### src/rtl/uart_tx_arbiter_if.sv
// Requester/UART-side bundle for uart_tx_arbiter: master = clients + uart_tx, slave = arbiter.
// Requesters hold req/req_data until ack; the arbiter owns tx_start/tx_data until tx_done_tick.
interface uart_tx_arbiter_if #(
  parameter int NREQ = 4,
  parameter int DBIT = 8
);
  localparam int IW = $clog2(NREQ);

  logic [NREQ-1:0]      req;
  logic [NREQ*DBIT-1:0] req_data;
  logic [NREQ-1:0]      ack;
  logic [NREQ-1:0]      done;
  logic                 tx_start;
  logic [DBIT-1:0]      tx_data;
  logic                 tx_done_tick;
  logic                 busy;
  logic [IW-1:0]        owner;
  logic                 timeout_err;

  modport master (
    output req, req_data, tx_done_tick,
    input  ack, done, tx_start, tx_data, busy, owner, timeout_err
  );

  modport slave (
    input  req, req_data, tx_done_tick,
    output ack, done, tx_start, tx_data, busy, owner, timeout_err
  );
endinterface

### src/rtl/uart_tx_arbiter.sv
// Round-robin sharer of one uart_tx: ack/tx_start 1 cycle after req is sampled, done 1 cycle after tx_done_tick.
// Frame ownership holds off all other requesters; optional frame watchdog under UART_TX_ARBITER_TIMEOUT_EN.
module uart_tx_arbiter #(
  parameter int NREQ           = 4,
  parameter int DBIT           = 8,
  parameter int TIMEOUT_CYCLES = 131072
) (
  input  logic            clk,
  input  logic            rst,
  uart_tx_arbiter_if.slave bus
);
  localparam int IW = $clog2(NREQ);

  if (NREQ < 2 || NREQ > 8) begin : g_bad_nreq
    $error("uart_tx_arbiter: NREQ must be in 2..8");
  end
  if (TIMEOUT_CYCLES < 1) begin : g_bad_timeout
    $error("uart_tx_arbiter: TIMEOUT_CYCLES must be at least 1");
  end

  typedef enum logic [1:0] {
    IDLE  = 2'd0,
    START = 2'd1,
    WAIT  = 2'd2
  } state_t;

  state_t          state_q, state_d;
  logic [NREQ-1:0] ack_q, ack_d;
  logic [NREQ-1:0] done_q, done_d;
  logic [DBIT-1:0] tx_data_q, tx_data_d;
  logic [IW-1:0]   owner_q, owner_d;
  logic [IW-1:0]   last_q, last_d;

  logic [IW-1:0]   win;
  logic            win_vld;
  logic [DBIT-1:0] win_data;
  logic [IW:0]     sum;
  logic [IW-1:0]   cand;
  logic            expire;

`ifdef UART_TX_ARBITER_TIMEOUT_EN
  localparam int CW = $clog2(TIMEOUT_CYCLES + 1);
  logic [CW-1:0] cnt_q, cnt_d;
  logic          to_err_q, to_err_d;

  // Terminal cycle is the TIMEOUT_CYCLES-th WAIT cycle; a same-cycle tx_done_tick wins.
  always_comb begin
    expire   = (state_q == WAIT) && !bus.tx_done_tick && (cnt_q == CW'(TIMEOUT_CYCLES - 1));
    cnt_d    = (state_q == WAIT) ? cnt_q + 1'b1 : '0;
    to_err_d = to_err_q | expire;
  end
`else
  assign expire = 1'b0;
`endif

  // Search starts just after the last completed owner, wrapping modulo NREQ.
  always_comb begin
    win      = '0;
    win_vld  = 1'b0;
    sum      = '0;
    cand     = '0;
    win_data = '0;
    for (int k = 1; k <= NREQ; k++) begin
      sum = {1'b0, last_q} + (IW+1)'(k);
      if (sum >= (IW+1)'(NREQ)) begin
        sum = sum - (IW+1)'(NREQ);
      end
      cand = sum[IW-1:0];
      if (!win_vld && bus.req[cand]) begin
        win     = cand;
        win_vld = 1'b1;
      end
    end
    for (int i = 0; i < NREQ; i++) begin
      if (IW'(i) == win) begin
        win_data = bus.req_data[i*DBIT +: DBIT];
      end
    end
  end

  always_comb begin
    state_d   = state_q;
    ack_d     = '0;
    done_d    = '0;
    tx_data_d = tx_data_q;
    owner_d   = owner_q;
    last_d    = last_q;
    case (state_q)
      IDLE: begin
        if (win_vld) begin
          tx_data_d = win_data;
          owner_d   = win;
          ack_d     = NREQ'(1) << win;
          state_d   = START;
        end
      end
      START: state_d = WAIT;
      WAIT: begin
        if (bus.tx_done_tick || expire) begin
          done_d  = NREQ'(1) << owner_q;
          last_d  = owner_q;
          state_d = IDLE;
        end
      end
      default: state_d = IDLE;
    endcase
  end

  always_ff @(posedge clk or posedge rst) begin
    if (rst) begin
      state_q   <= IDLE;
      ack_q     <= '0;
      done_q    <= '0;
      tx_data_q <= '0;
      owner_q   <= '0;
      last_q    <= IW'(NREQ - 1);
`ifdef UART_TX_ARBITER_TIMEOUT_EN
      cnt_q     <= '0;
      to_err_q  <= 1'b0;
`endif
    end else begin
      state_q   <= state_d;
      ack_q     <= ack_d;
      done_q    <= done_d;
      tx_data_q <= tx_data_d;
      owner_q   <= owner_d;
      last_q    <= last_d;
`ifdef UART_TX_ARBITER_TIMEOUT_EN
      cnt_q     <= cnt_d;
      to_err_q  <= to_err_d;
`endif
    end
  end

  assign bus.ack      = ack_q;
  assign bus.done     = done_q;
  assign bus.tx_start = (state_q == START);
  assign bus.tx_data  = tx_data_q;
  assign bus.busy     = (state_q == START) || (state_q == WAIT);
  assign bus.owner    = owner_q;
`ifdef UART_TX_ARBITER_TIMEOUT_EN
  assign bus.timeout_err = to_err_q;
`else
  assign bus.timeout_err = 1'b0;
`endif

  a_ack_onehot: assert property (@(posedge clk) disable iff (rst) $onehot0(bus.ack));
  a_done_onehot: assert property (@(posedge clk) disable iff (rst) $onehot0(bus.done));
endmodule

### src/flat_wrapper.sv
// flat-port wrapper written by rule: the top's interface ports become plain ports
module uart_tx_arbiter_flat 
#(
  parameter int NREQ           = 4,
  parameter int DBIT           = 8,
  parameter int TIMEOUT_CYCLES = 131072
)
  (clk, rst, bus_req, bus_req_data, bus_tx_done_tick, bus_ack, bus_done, bus_tx_start, bus_tx_data, bus_busy, bus_owner, bus_timeout_err);
  uart_tx_arbiter_if #(.NREQ(NREQ), .DBIT(DBIT)) bus_i ();
  input  logic clk;
  input  logic rst;
  input wire logic [$bits(bus_i.req)-1:0] bus_req;
  input wire logic [$bits(bus_i.req_data)-1:0] bus_req_data;
  input wire logic [$bits(bus_i.tx_done_tick)-1:0] bus_tx_done_tick;
  output wire logic [$bits(bus_i.ack)-1:0] bus_ack;
  output wire logic [$bits(bus_i.done)-1:0] bus_done;
  output wire logic [$bits(bus_i.tx_start)-1:0] bus_tx_start;
  output wire logic [$bits(bus_i.tx_data)-1:0] bus_tx_data;
  output wire logic [$bits(bus_i.busy)-1:0] bus_busy;
  output wire logic [$bits(bus_i.owner)-1:0] bus_owner;
  output wire logic [$bits(bus_i.timeout_err)-1:0] bus_timeout_err;
  assign bus_i.req = bus_req;
  assign bus_i.req_data = bus_req_data;
  assign bus_i.tx_done_tick = bus_tx_done_tick;
  assign bus_ack = bus_i.ack;
  assign bus_done = bus_i.done;
  assign bus_tx_start = bus_i.tx_start;
  assign bus_tx_data = bus_i.tx_data;
  assign bus_busy = bus_i.busy;
  assign bus_owner = bus_i.owner;
  assign bus_timeout_err = bus_i.timeout_err;
  uart_tx_arbiter #(.NREQ(NREQ), .DBIT(DBIT), .TIMEOUT_CYCLES(TIMEOUT_CYCLES)) u_core (.clk(clk), .rst(rst), .bus(bus_i));
endmodule
### config.mk
export PLATFORM = ihp-sg13g2
export DESIGN_NAME = uart_tx_arbiter_flat
export DESIGN_NICKNAME = d
export VERILOG_FILES = /design/src/rtl/uart_tx_arbiter_if.sv /design/src/rtl/uart_tx_arbiter.sv /design/src/flat_wrapper.sv
export SDC_FILE = /design/constraint.sdc
export NUM_CORES = 1
export LEC_CHECK = 0
export BUFFER_PORTS_ARGS = -buffer_cell sg13g2_buf_2
export CAP_MARGIN = 10
export CORE_MARGIN = 25
export CORE_UTILIZATION = 48
export CTS_CLUSTER_SIZE = 7
export DETAILED_ROUTE_END_ITERATION = 6
export GPL_TIMING_DRIVEN = 0
export PLACE_DENSITY = 0.91
export SYNTH_ARGS = -nofsm -noshare
export SYNTH_HDL_FRONTEND = slang
export SYNTH_SLANG_ARGS = --single-unit
### constraint.sdc
create_clock -name clk -period 1.25 [get_ports clk]
set_input_delay 0.375 -clock clk [delete_from_list [all_inputs] [get_ports clk]]
set_output_delay 0.375 -clock clk [all_outputs]
set_load 0.005 [all_outputs]
==> results of run 1 <==
-- cell type report --
class	count	area, µm²	share of cell area [%]
plain buffers	9	169	5.61
repair buffers	76	804	26.7
clock buffers	5	45.4	1.51
clock inverters	2	10.9	0.362
flip-flops and latches	22	1080	35.8
inverters	3	16.3	0.543
tie cells	1	7.26	0.241
multi-input cells	88	878	29.2
-- stage by stage --
step	hold WS [ns]	setup TNS [ns]	total power, mW	util [%]
detailed placement	0.290	-6.02	2.49	64.2
CTS	0.318	0	2.88	69.4
floorplan	0.263	0	2.03	-
finish	0.314	0	2.94	71.2
global placement	0.285	-0.908	2.40	62.5
global route	0.333	-0.0424	3.09	71.2
-- what timing repair did --
| action | 4_1_cts | 5_1_grt |
|---|---|---|
| pin swaps | 6 | 7 |
| gates resized for setup | 17 | 7 |
| hold endpoints to repair | 0 | 0 |
| setup buffers | 3 | 5 |
| endpoints found under the setup margin | 14 | 10 |
-- flip-flops by register name, indices dropped and copies added, names as in the netlist --
name                count
u_core.last_q           2
u_core.bus.done         4
u_core.bus.ack          4
u_core.state_q          2
u_core.bus.tx_data      8
u_core.bus.owner        2
-- where the power goes --
part           internal [mW]  switching, mW
logic                  0.706          0.557
registers               1.33          0.115
clock network         0.0848          0.148
total                   2.12          0.820
-- cells by family (layout without fill, tap and decap cells) --
group	after synthesis	after routing	synth area share, %
simple gates	55	55	22.7
compound gates	33	33	18.7
flops	22	22	51.0
buf+inv	13	95	7.30
other cells	1	1	0.343
-- routing by layer --
| layer | vias to the layer above | wire (µm) | global-route usage [%] |
|---|---|---|---|
| Metal3 | 51 | 2870 | 10.2 |
| Metal4 | 0 | 289 | 0.406 |
| Metal2 | 576 | 2800 | 13.8 |
| Metal5 | - | 0 | 0 |
| Metal1 | 620 | - | - |
-- placed cells by master, fill, tap and decap left out, drive strengths merged, types with 2 or more instances in the layout --
master	netlist	final
buf	10	90
and2	23	23
dfrbpq	22	22
nor2	17	17
a22oi	16	16
a221oi	9	9
inv	3	5
a21o	5	5
nand2	4	4
nor2b	3	3
o21ai	3	3
nor3	2	2
-- path summary, 6_finish.rpt --
path                              startpoint  cells past startpoint               endpoint  slack (ns)
min in group asynchronous                rst                      2  u_core.bus.tx_data[7]        0.40
min                        u_core.state_q[1]                      1      u_core.bus.ack[1]        0.31
max in group asynchronous                rst                      4     u_core.bus.done[3]        0.37
min reg2reg                u_core.state_q[1]                      1      u_core.bus.ack[1]        0.31
max                               bus_req[0]                     12  u_core.bus.tx_data[2]        0.03
max reg2reg                 u_core.last_q[0]                      8  u_core.bus.tx_data[1]        0.09
==> results.toml, run 1 <==
[synthesis]
synth_commonest_cells = "and2_1, dfrbpq_1, a22oi_1, nor2_1, a221oi_1"
ys_ff_latch = 22
synthFlopType = "dfrbpq_1"
synth_nets = 163
synthTopCellsByArea = "dfrbpq_1, and2_1, a22oi_1"
synth_most_common_cell = "and2_1"
synth_top_cell_by_area = "dfrbpq_1"
netlist_area_um2 = 2110
yosys.area.top_type_share_pct = 51.0
yosysWarnings = 1
ys_seq_area_share_pct = 51.0
synthCells = 124
syn_area_per_cell_um2 = 17.0
synth_cell_types = 23

[layout]
fillers = 179
layout.cells.non_filler = 206
final_nets = 245
diodes = 0
syn_to_final_growth_pct = 42.3
drive_gt1_share_pct = 39.3
finalInstanceArea_um2 = 3010

[flow_run]
drv_cap = 0

[sta]
setup_viol = 0
clock_skew_ns = 0.00977
hold_violations = 0
drv_slew = 0
rsz0062_at_grt = "yes"
drv_fanout = 0
maxSlewHeadroom_pct = 90.9
worstMarginPinSlew_ns = 0.229
period_needed_ns = 1.22
max_clock_freq_ghz = 0.820
fin_crit_sh_pct = 97.5
finalWorstSetupSlack_ns = 0.0307

[worst_setup_path]
crit_buf_inv = 7
cp-end-kind = "register"
crit_family = "buffers and inverters"
worst_setup_path_start_kind = "input port"
worstPathRequired_ns = 1.32
cp_slowest_cell = "a221oi_1"
worstPathArrival_ns = 1.29
worstPathCellList = "buf_2 -> nor2_1 -> o21ai_1 -> buf_4 -> buf_8 -> nand3_1 -> buf_4 -> buf_16 -> buf_16 -> buf_16 -> a22oi_1 -> a221oi_1"
crit_path_max_fanout = 8
cp_common_cell = "buf_16"
max_stage_delay_ns = 0.14
crit_type = "input port to register"

[global_route]
grt_max_degree = 9
grt_first_pass_wirelength_mm = 8.95
overflow = 0
first_global_vias = 1257
track_usage_pct = 5.99
antenna_found_initial = 0

[cts]
clock_path_buffers = 2
cts_buffers = 5
tritoncts = "done"
root_buffer = "buf_2"
clk_latency_ns = 0.20
path_clk_slew_ns = 0.07
clock_sinks = 22
cts.hold.buffers_added = 0
h-tree-depth = 2

[route]
routedWlPerCell_um = 28.9
drtAntennaViolNets = 0
drt_first_pass_iters = 4
wl_mm = 5.96
vias = 1247
via_per_inst = 6.05
drc = 0
drt_iter0_markers = 76

[die]
start_util_pct = 50.0
ioPinCount = 60
die_x_um = 116
fp.dieArea_um2 = 13500
n_tap_cell = 0
die_y_um = 116
core.rowCount = 17
core_area_um2 = 4230

[place]
dpl_worst_slack_ns = -0.597
placed_cells_incl_taps = 192
port_buffers = 58
place_area_um2 = 2710
hpwlAfterDp_mm = 4.85
gp_congestion = 0.567

[power_and_ir_drop]
power.density_nw_per_um2 = 979
leakagePower_nw = 106
ir_drop_v = 0.00846

[min_path]
worstHoldPathType = "register to register"

[status]
status = "finished, final reports clean"
Power figures use the tool's default switching activity.
==> inputs of run 2 (changes only) <==
--- a/config.mk
+++ b/config.mk
@@ -13,6 +13,7 @@
 export DETAILED_ROUTE_END_ITERATION = 6
 export GPL_TIMING_DRIVEN = 0
 export PLACE_DENSITY = 0.91
+export SETUP_SLACK_MARGIN = 0.3
 export SYNTH_ARGS = -nofsm -noshare
 export SYNTH_HDL_FRONTEND = slang
 export SYNTH_SLANG_ARGS = --single-unit
==> run 2 against run 1 <==
Against the previous run:
- routed wire length grew 13%
- hold slack gained 0.0030 ns
- global-route usage grew 0.53 points
- combinational power grew 30%
- critical endpoint unchanged
- largest cell class is now buffers
==> results.toml, run 2 (synthesis gave the netlist of run 1 again) <==
[status]
status = "finished, final reports clean"

[sta]
fin_tns_setup_ns = 0
worstMarginPinSlew_ns = 0.244
maxSlewHeadroom_pct = 90.3
drv_fanout = 0
max_clock_freq_ghz = 0.802
hold_violations = 0
setup_viol = 0
period_needed_ns = 1.25
clock_skew_ns = 0.0102
rsz0062_at_grt = "yes"
drv_slew = 0
fin_crit_sh_pct = 99.8

[power_and_ir_drop]
leakagePower_nw = 89.4
power.density_nw_per_um2 = 993
ir_drop_v = 0.0120

[worst_setup_path]
cp-end-kind = "register"
worstPathRequired_ns = 1.30
crit_path_max_fanout = 8
reg2reg_slack_ns = 0.09
rr_endpoint = "u_core.bus.tx_data[2]"
reg2reg_from = "u_core.last_q[0]"
worstPathArrival_ns = 1.29
crit_type = "input port to register"
worst_setup_path_start_kind = "input port"
startpoint = "bus_req[1]"
reg2reg_depth = 9
cp-endpoint = "u_core.bus.tx_data[2]"

[cts]
clk_latency_ns = 0.20
tritoncts = "done"
cts.hold.buffers_added = 0
clock_sinks = 22
cts_buffers = 5
root_buffer = "buf_2"
h-tree-depth = 2
clock_path_buffers = 2
path_clk_slew_ns = 0.07

[global_route]
grt_max_degree = 9
track_usage_pct = 6.52
antenna_found_initial = 0
overflow = 0
first_global_vias = 1350
grt_first_pass_wirelength_mm = 9.71

[place]
placed_cells_incl_taps = 193
gp_congestion = 0.587
hpwlAfterDp_mm = 4.93
port_buffers = 58

[layout]
regArea_um2 = 1090
drive_gt1_share_pct = 46.8
syn_to_final_growth_pct = 59.4
final_common_cell = "buf_2"
fillers = 164
largest_reg_flops = 8
final_nets = 259
multi_input_area_um2 = 929
layout.cells.non_filler = 220
diodes = 0
final_cell_mix = "buf_2, buf_1, and2_1"

[die]
start_util_pct = 50.0
ioPinCount = 60
die_x_um = 116
fp.dieArea_um2 = 13500
core_area_um2 = 4230
n_tap_cell = 0
die_y_um = 116
core.rowCount = 17

[min_path]
hold_depth = 1
worstHoldPathType = "register to register"

[route]
routedWlPerCell_um = 30.7
drt_iter0_markers = 200
drc = 0
via_per_inst = 6.09
drt_first_pass_iters = 4
wl_mm = 6.76
vias = 1339
drtAntennaViolNets = 0

[flow_run]
drv_cap = 0
==> run 2: metrics by stage <==
step	hold WS, ns	area, µm²	util (%)	power [mW]	setup WS [ns]
5_1_grt	0.338	3370	79.7	3.51	-0.0306
4_1_cts	0.297	3240	76.8	3.18	0.0568
6_report	0.317	3370	79.7	3.34	0.00243
2_1_floorplan	0.263	2160	-	2.13	0.103
3_3_place_gp	0.285	2690	63.7	2.49	-0.110
3_5_place_dp	0.295	2770	65.6	2.57	-0.601
==> run 2: routing by layer <==
| metal | routed length (µm) | GRT usage [%] | up-vias |
|---|---|---|---|
| Metal1 | - | - | 649 |
| Metal2 | 3130 | 16.0 | 615 |
| Metal3 | 3170 | 10.5 | 75 |
| Metal4 | 455 | 0.270 | 0 |
| Metal5 | 0 | 0 | - |
==> run 2: cell type report <==
cell class	count	area share, %
clock buffer	5	1.35
tie	1	0.215
inverter	3	0.700
multi-input combinational	88	27.6
sequential	22	32.3
timing repair buffer	89	31.4
buffer	10	6.14
clock inverter	2	0.323
==> run 2: where the power goes <==
part	internal, mW	total (mW)	switching, mW
sequential	1.35	1.47	0.127
clock	0.0849	0.234	0.149
combinational	0.967	1.64	0.670
==> run 2: worst min-delay path by stage <==
stage                              startpoint                  to  slack, ns
after floorplan             u_core.state_q[1]   u_core.bus.ack[1]       0.26
after global placement      u_core.state_q[0]   u_core.bus.ack[1]       0.28
after detailed placement    u_core.state_q[0]   u_core.bus.ack[1]       0.29
after CTS                   u_core.state_q[0]   u_core.bus.ack[1]       0.30
after global routing      u_core.bus.owner[0]  u_core.bus.done[0]       0.34
final                     u_core.bus.owner[0]  u_core.bus.done[0]       0.32
==> run 2: what timing repair did <==
action,4_1_cts,5_1_grt
setup buffers,14,6
setup endpoints to repair,16,22
pin swaps,17,13
gates cloned,0,0
resized for setup,37,15
==> run 2: critical path, cell delays in order <==
cell,delay (ns)
buf_16,0.05
buf_1,0.07
nand2b_1,0.07
a21o_1,0.13
nand3_1,0.05
buf_4,0.10
buf_16,0.07
buf_16,0.06
buf_16,0.06
a22oi_1,0.07
a221oi_1,0.17
==> inputs of run 3 (changes only) <==
--- a/config.mk
+++ b/config.mk
@@ -13,6 +13,7 @@
 export DETAILED_ROUTE_END_ITERATION = 6
 export GPL_TIMING_DRIVEN = 0
 export PLACE_DENSITY = 0.91
+export RECOVER_POWER = 50
 export SETUP_SLACK_MARGIN = 0.3
 export SYNTH_ARGS = -nofsm -noshare
 export SYNTH_HDL_FRONTEND = slang
==> run 3 against run 2 <==
Against the previous run:
- the flow now finishes with violations (negative setup slack)
- clock skew down 0.0011 ns
- clock-buffer cell count did not move
- cell count did not move
- global-route usage stayed put
- hold slack is essentially flat
- sequential cell count is the same
- critical path type unchanged
==> results.toml, run 3 (synthesis gave the netlist of run 1 again) <==
[status]
status = "finished with violations"
violations = "negative setup slack"

[layout]
final_cell_mix = "buf_2, buf_1, and2_1"
syn_to_final_growth_pct = 58.8
diodes = 0
layout.cells.non_filler = 220
drive_gt1_share_pct = 44.1
final_nets = 259
final_common_cell = "buf_2"
largest_reg_flops = 8
final_core_util_pct = 79.4

[worst_setup_path]
worstPathArrival_ns = 1.30
crit_type = "input port to register"
worst_setup_path_start_kind = "input port"
rr_endpoint = "u_core.bus.tx_data[2]"
crit_path_max_fanout = 8
cp-end-kind = "register"
reg2reg_depth = 9
cp-endpoint = "u_core.bus.tx_data[2]"
worstPathRequired_ns = 1.30
startpoint = "bus_req[1]"
reg2reg_from = "u_core.last_q[0]"
reg2reg_slack_ns = 0.09

[cts]
h-tree-depth = 2
cts_buffers = 5
clock_path_buffers = 2
clock_sinks = 22
path_clk_slew_ns = 0.07
root_buffer = "buf_2"
tritoncts = "done"
clk_latency_ns = 0.20
cts.hold.buffers_added = 0

[die]
core.rowCount = 17
start_util_pct = 50.0
ioPinCount = 60
n_tap_cell = 0
die_x_um = 116
die_y_um = 116
core_area_um2 = 4230
fp.dieArea_um2 = 13500

[place]
port_buffers = 58
placed_cells_incl_taps = 193
hpwlAfterDp_mm = 4.93
gp_congestion = 0.587

[sta]
setup_viol = 1
hold_violations = 0
worstMarginPinSlew_ns = 0.238
maxSlewHeadroom_pct = 90.5
drv_slew = 0
period_needed_ns = 1.25
max_clock_freq_ghz = 0.798
clock_skew_ns = 0.00916
fin_crit_sh_pct = 100
drv_fanout = 0
finalWorstSetupSlack_ns = -0.00241
rsz0062_at_grt = "yes"

[global_route]
track_usage_pct = 6.52
first_global_vias = 1350
antenna_found_initial = 0
overflow = 0
grt_max_degree = 9
grt_first_pass_wirelength_mm = 9.71

[power_and_ir_drop]
p_comb_share_pct = 48.9
clockPowerShare_pct = 7.1
sequentialPowerShare_pct = 44.1
power.density_nw_per_um2 = 993
p_int_mw = 2.39
leakagePower_nw = 89.7
ir_drop_v = 0.0120
p_switching_uw = 946
switching_share_pct = 28.4

[min_path]
worstHoldPathType = "register to register"

[route]
via_per_inst = 6.10
drt_first_pass_iters = 4
drt_iter0_markers = 204
drtAntennaViolNets = 0
routedWlPerCell_um = 30.6
vias = 1343
drc = 0
wl_mm = 6.74

[flow_run]
drv_cap = 0
-- run 3: final cells by class --
cell class	count	area (µm²)
Tie cell	1	7.26
Fill cell	166	869
Inverter	3	23.6
Timing Repair Buffer	89	1050
Sequential cell	22	1090
Clock inverter	2	10.9
Clock buffer	5	45.4
Multi-Input combinational cell	88	925
Buffer	10	207
-- run 3: repair_timing --
| action | in CTS | in global routing |
|---|---|---|
| resized for setup | 37 | 15 |
| endpoints found under the setup margin | 16 | 22 |
| setup buffers | 14 | 6 |
| pin swaps | 17 | 13 |
| cloned | 0 | 0 |
-- run 3: worst min path at each step --
stage / start / endpoint / slack (ns) / cells past startpoint
2_1_floorplan: u_core.state_q[1] / u_core.bus.ack[1] / 0.26 / 1
3_3_place_gp: u_core.state_q[0] / u_core.bus.ack[1] / 0.28 / 1
3_5_place_dp: u_core.state_q[0] / u_core.bus.ack[1] / 0.29 / 1
4_1_cts: u_core.state_q[0] / u_core.bus.ack[1] / 0.30 / 1
5_1_grt: u_core.bus.owner[0] / u_core.bus.done[0] / 0.34 / 1
6_report: u_core.bus.owner[0] / u_core.bus.done[0] / 0.32 / 1
-- run 3: power groups by stage --
stage | combinational, mW | sequential (mW) | clock [mW]
floorplan | 0.685 | 1.44 | 0
global placement | 1.04 | 1.45 | 0
detailed placement | 1.11 | 1.46 | 0
CTS | 1.49 | 1.46 | 0.233
global route | 1.74 | 1.49 | 0.260
finish | 1.63 | 1.47 | 0.235
-- run 3: per-stage QoR --
stage               setup WS [ns]  hold WS (ns)  area [µm²]   TNS, ns  power (mW)
floorplan                   0.103         0.263        2160         0        2.13
global placement           -0.110         0.285        2690    -0.886        2.49
detailed placement         -0.601         0.295        2770     -5.29        2.57
CTS                        0.0568         0.297        3240         0        3.18
global route              -0.0306         0.338        3360   -0.0579        3.50
finish                   -0.00241         0.317        3360  -0.00241        3.33
-- run 3: layer usage --
layer   wire [µm]  up-vias  GRT usage, %
Metal3       3190       66          10.5
Metal1          -      648             -
Metal5          1        -             0
Metal4        403        2         0.270
Metal2       3140      627          16.0
-- run 3: critical path, stage by stage --
cell and delay, ns:
buf_16 0.05, buf_1 0.07, nand2b_1 0.07, a21o_1 0.13, nand3_1 0.05, buf_4 0.10
buf_16 0.07, buf_16 0.06, buf_16 0.06, a22oi_1 0.07, a221oi_1 0.17
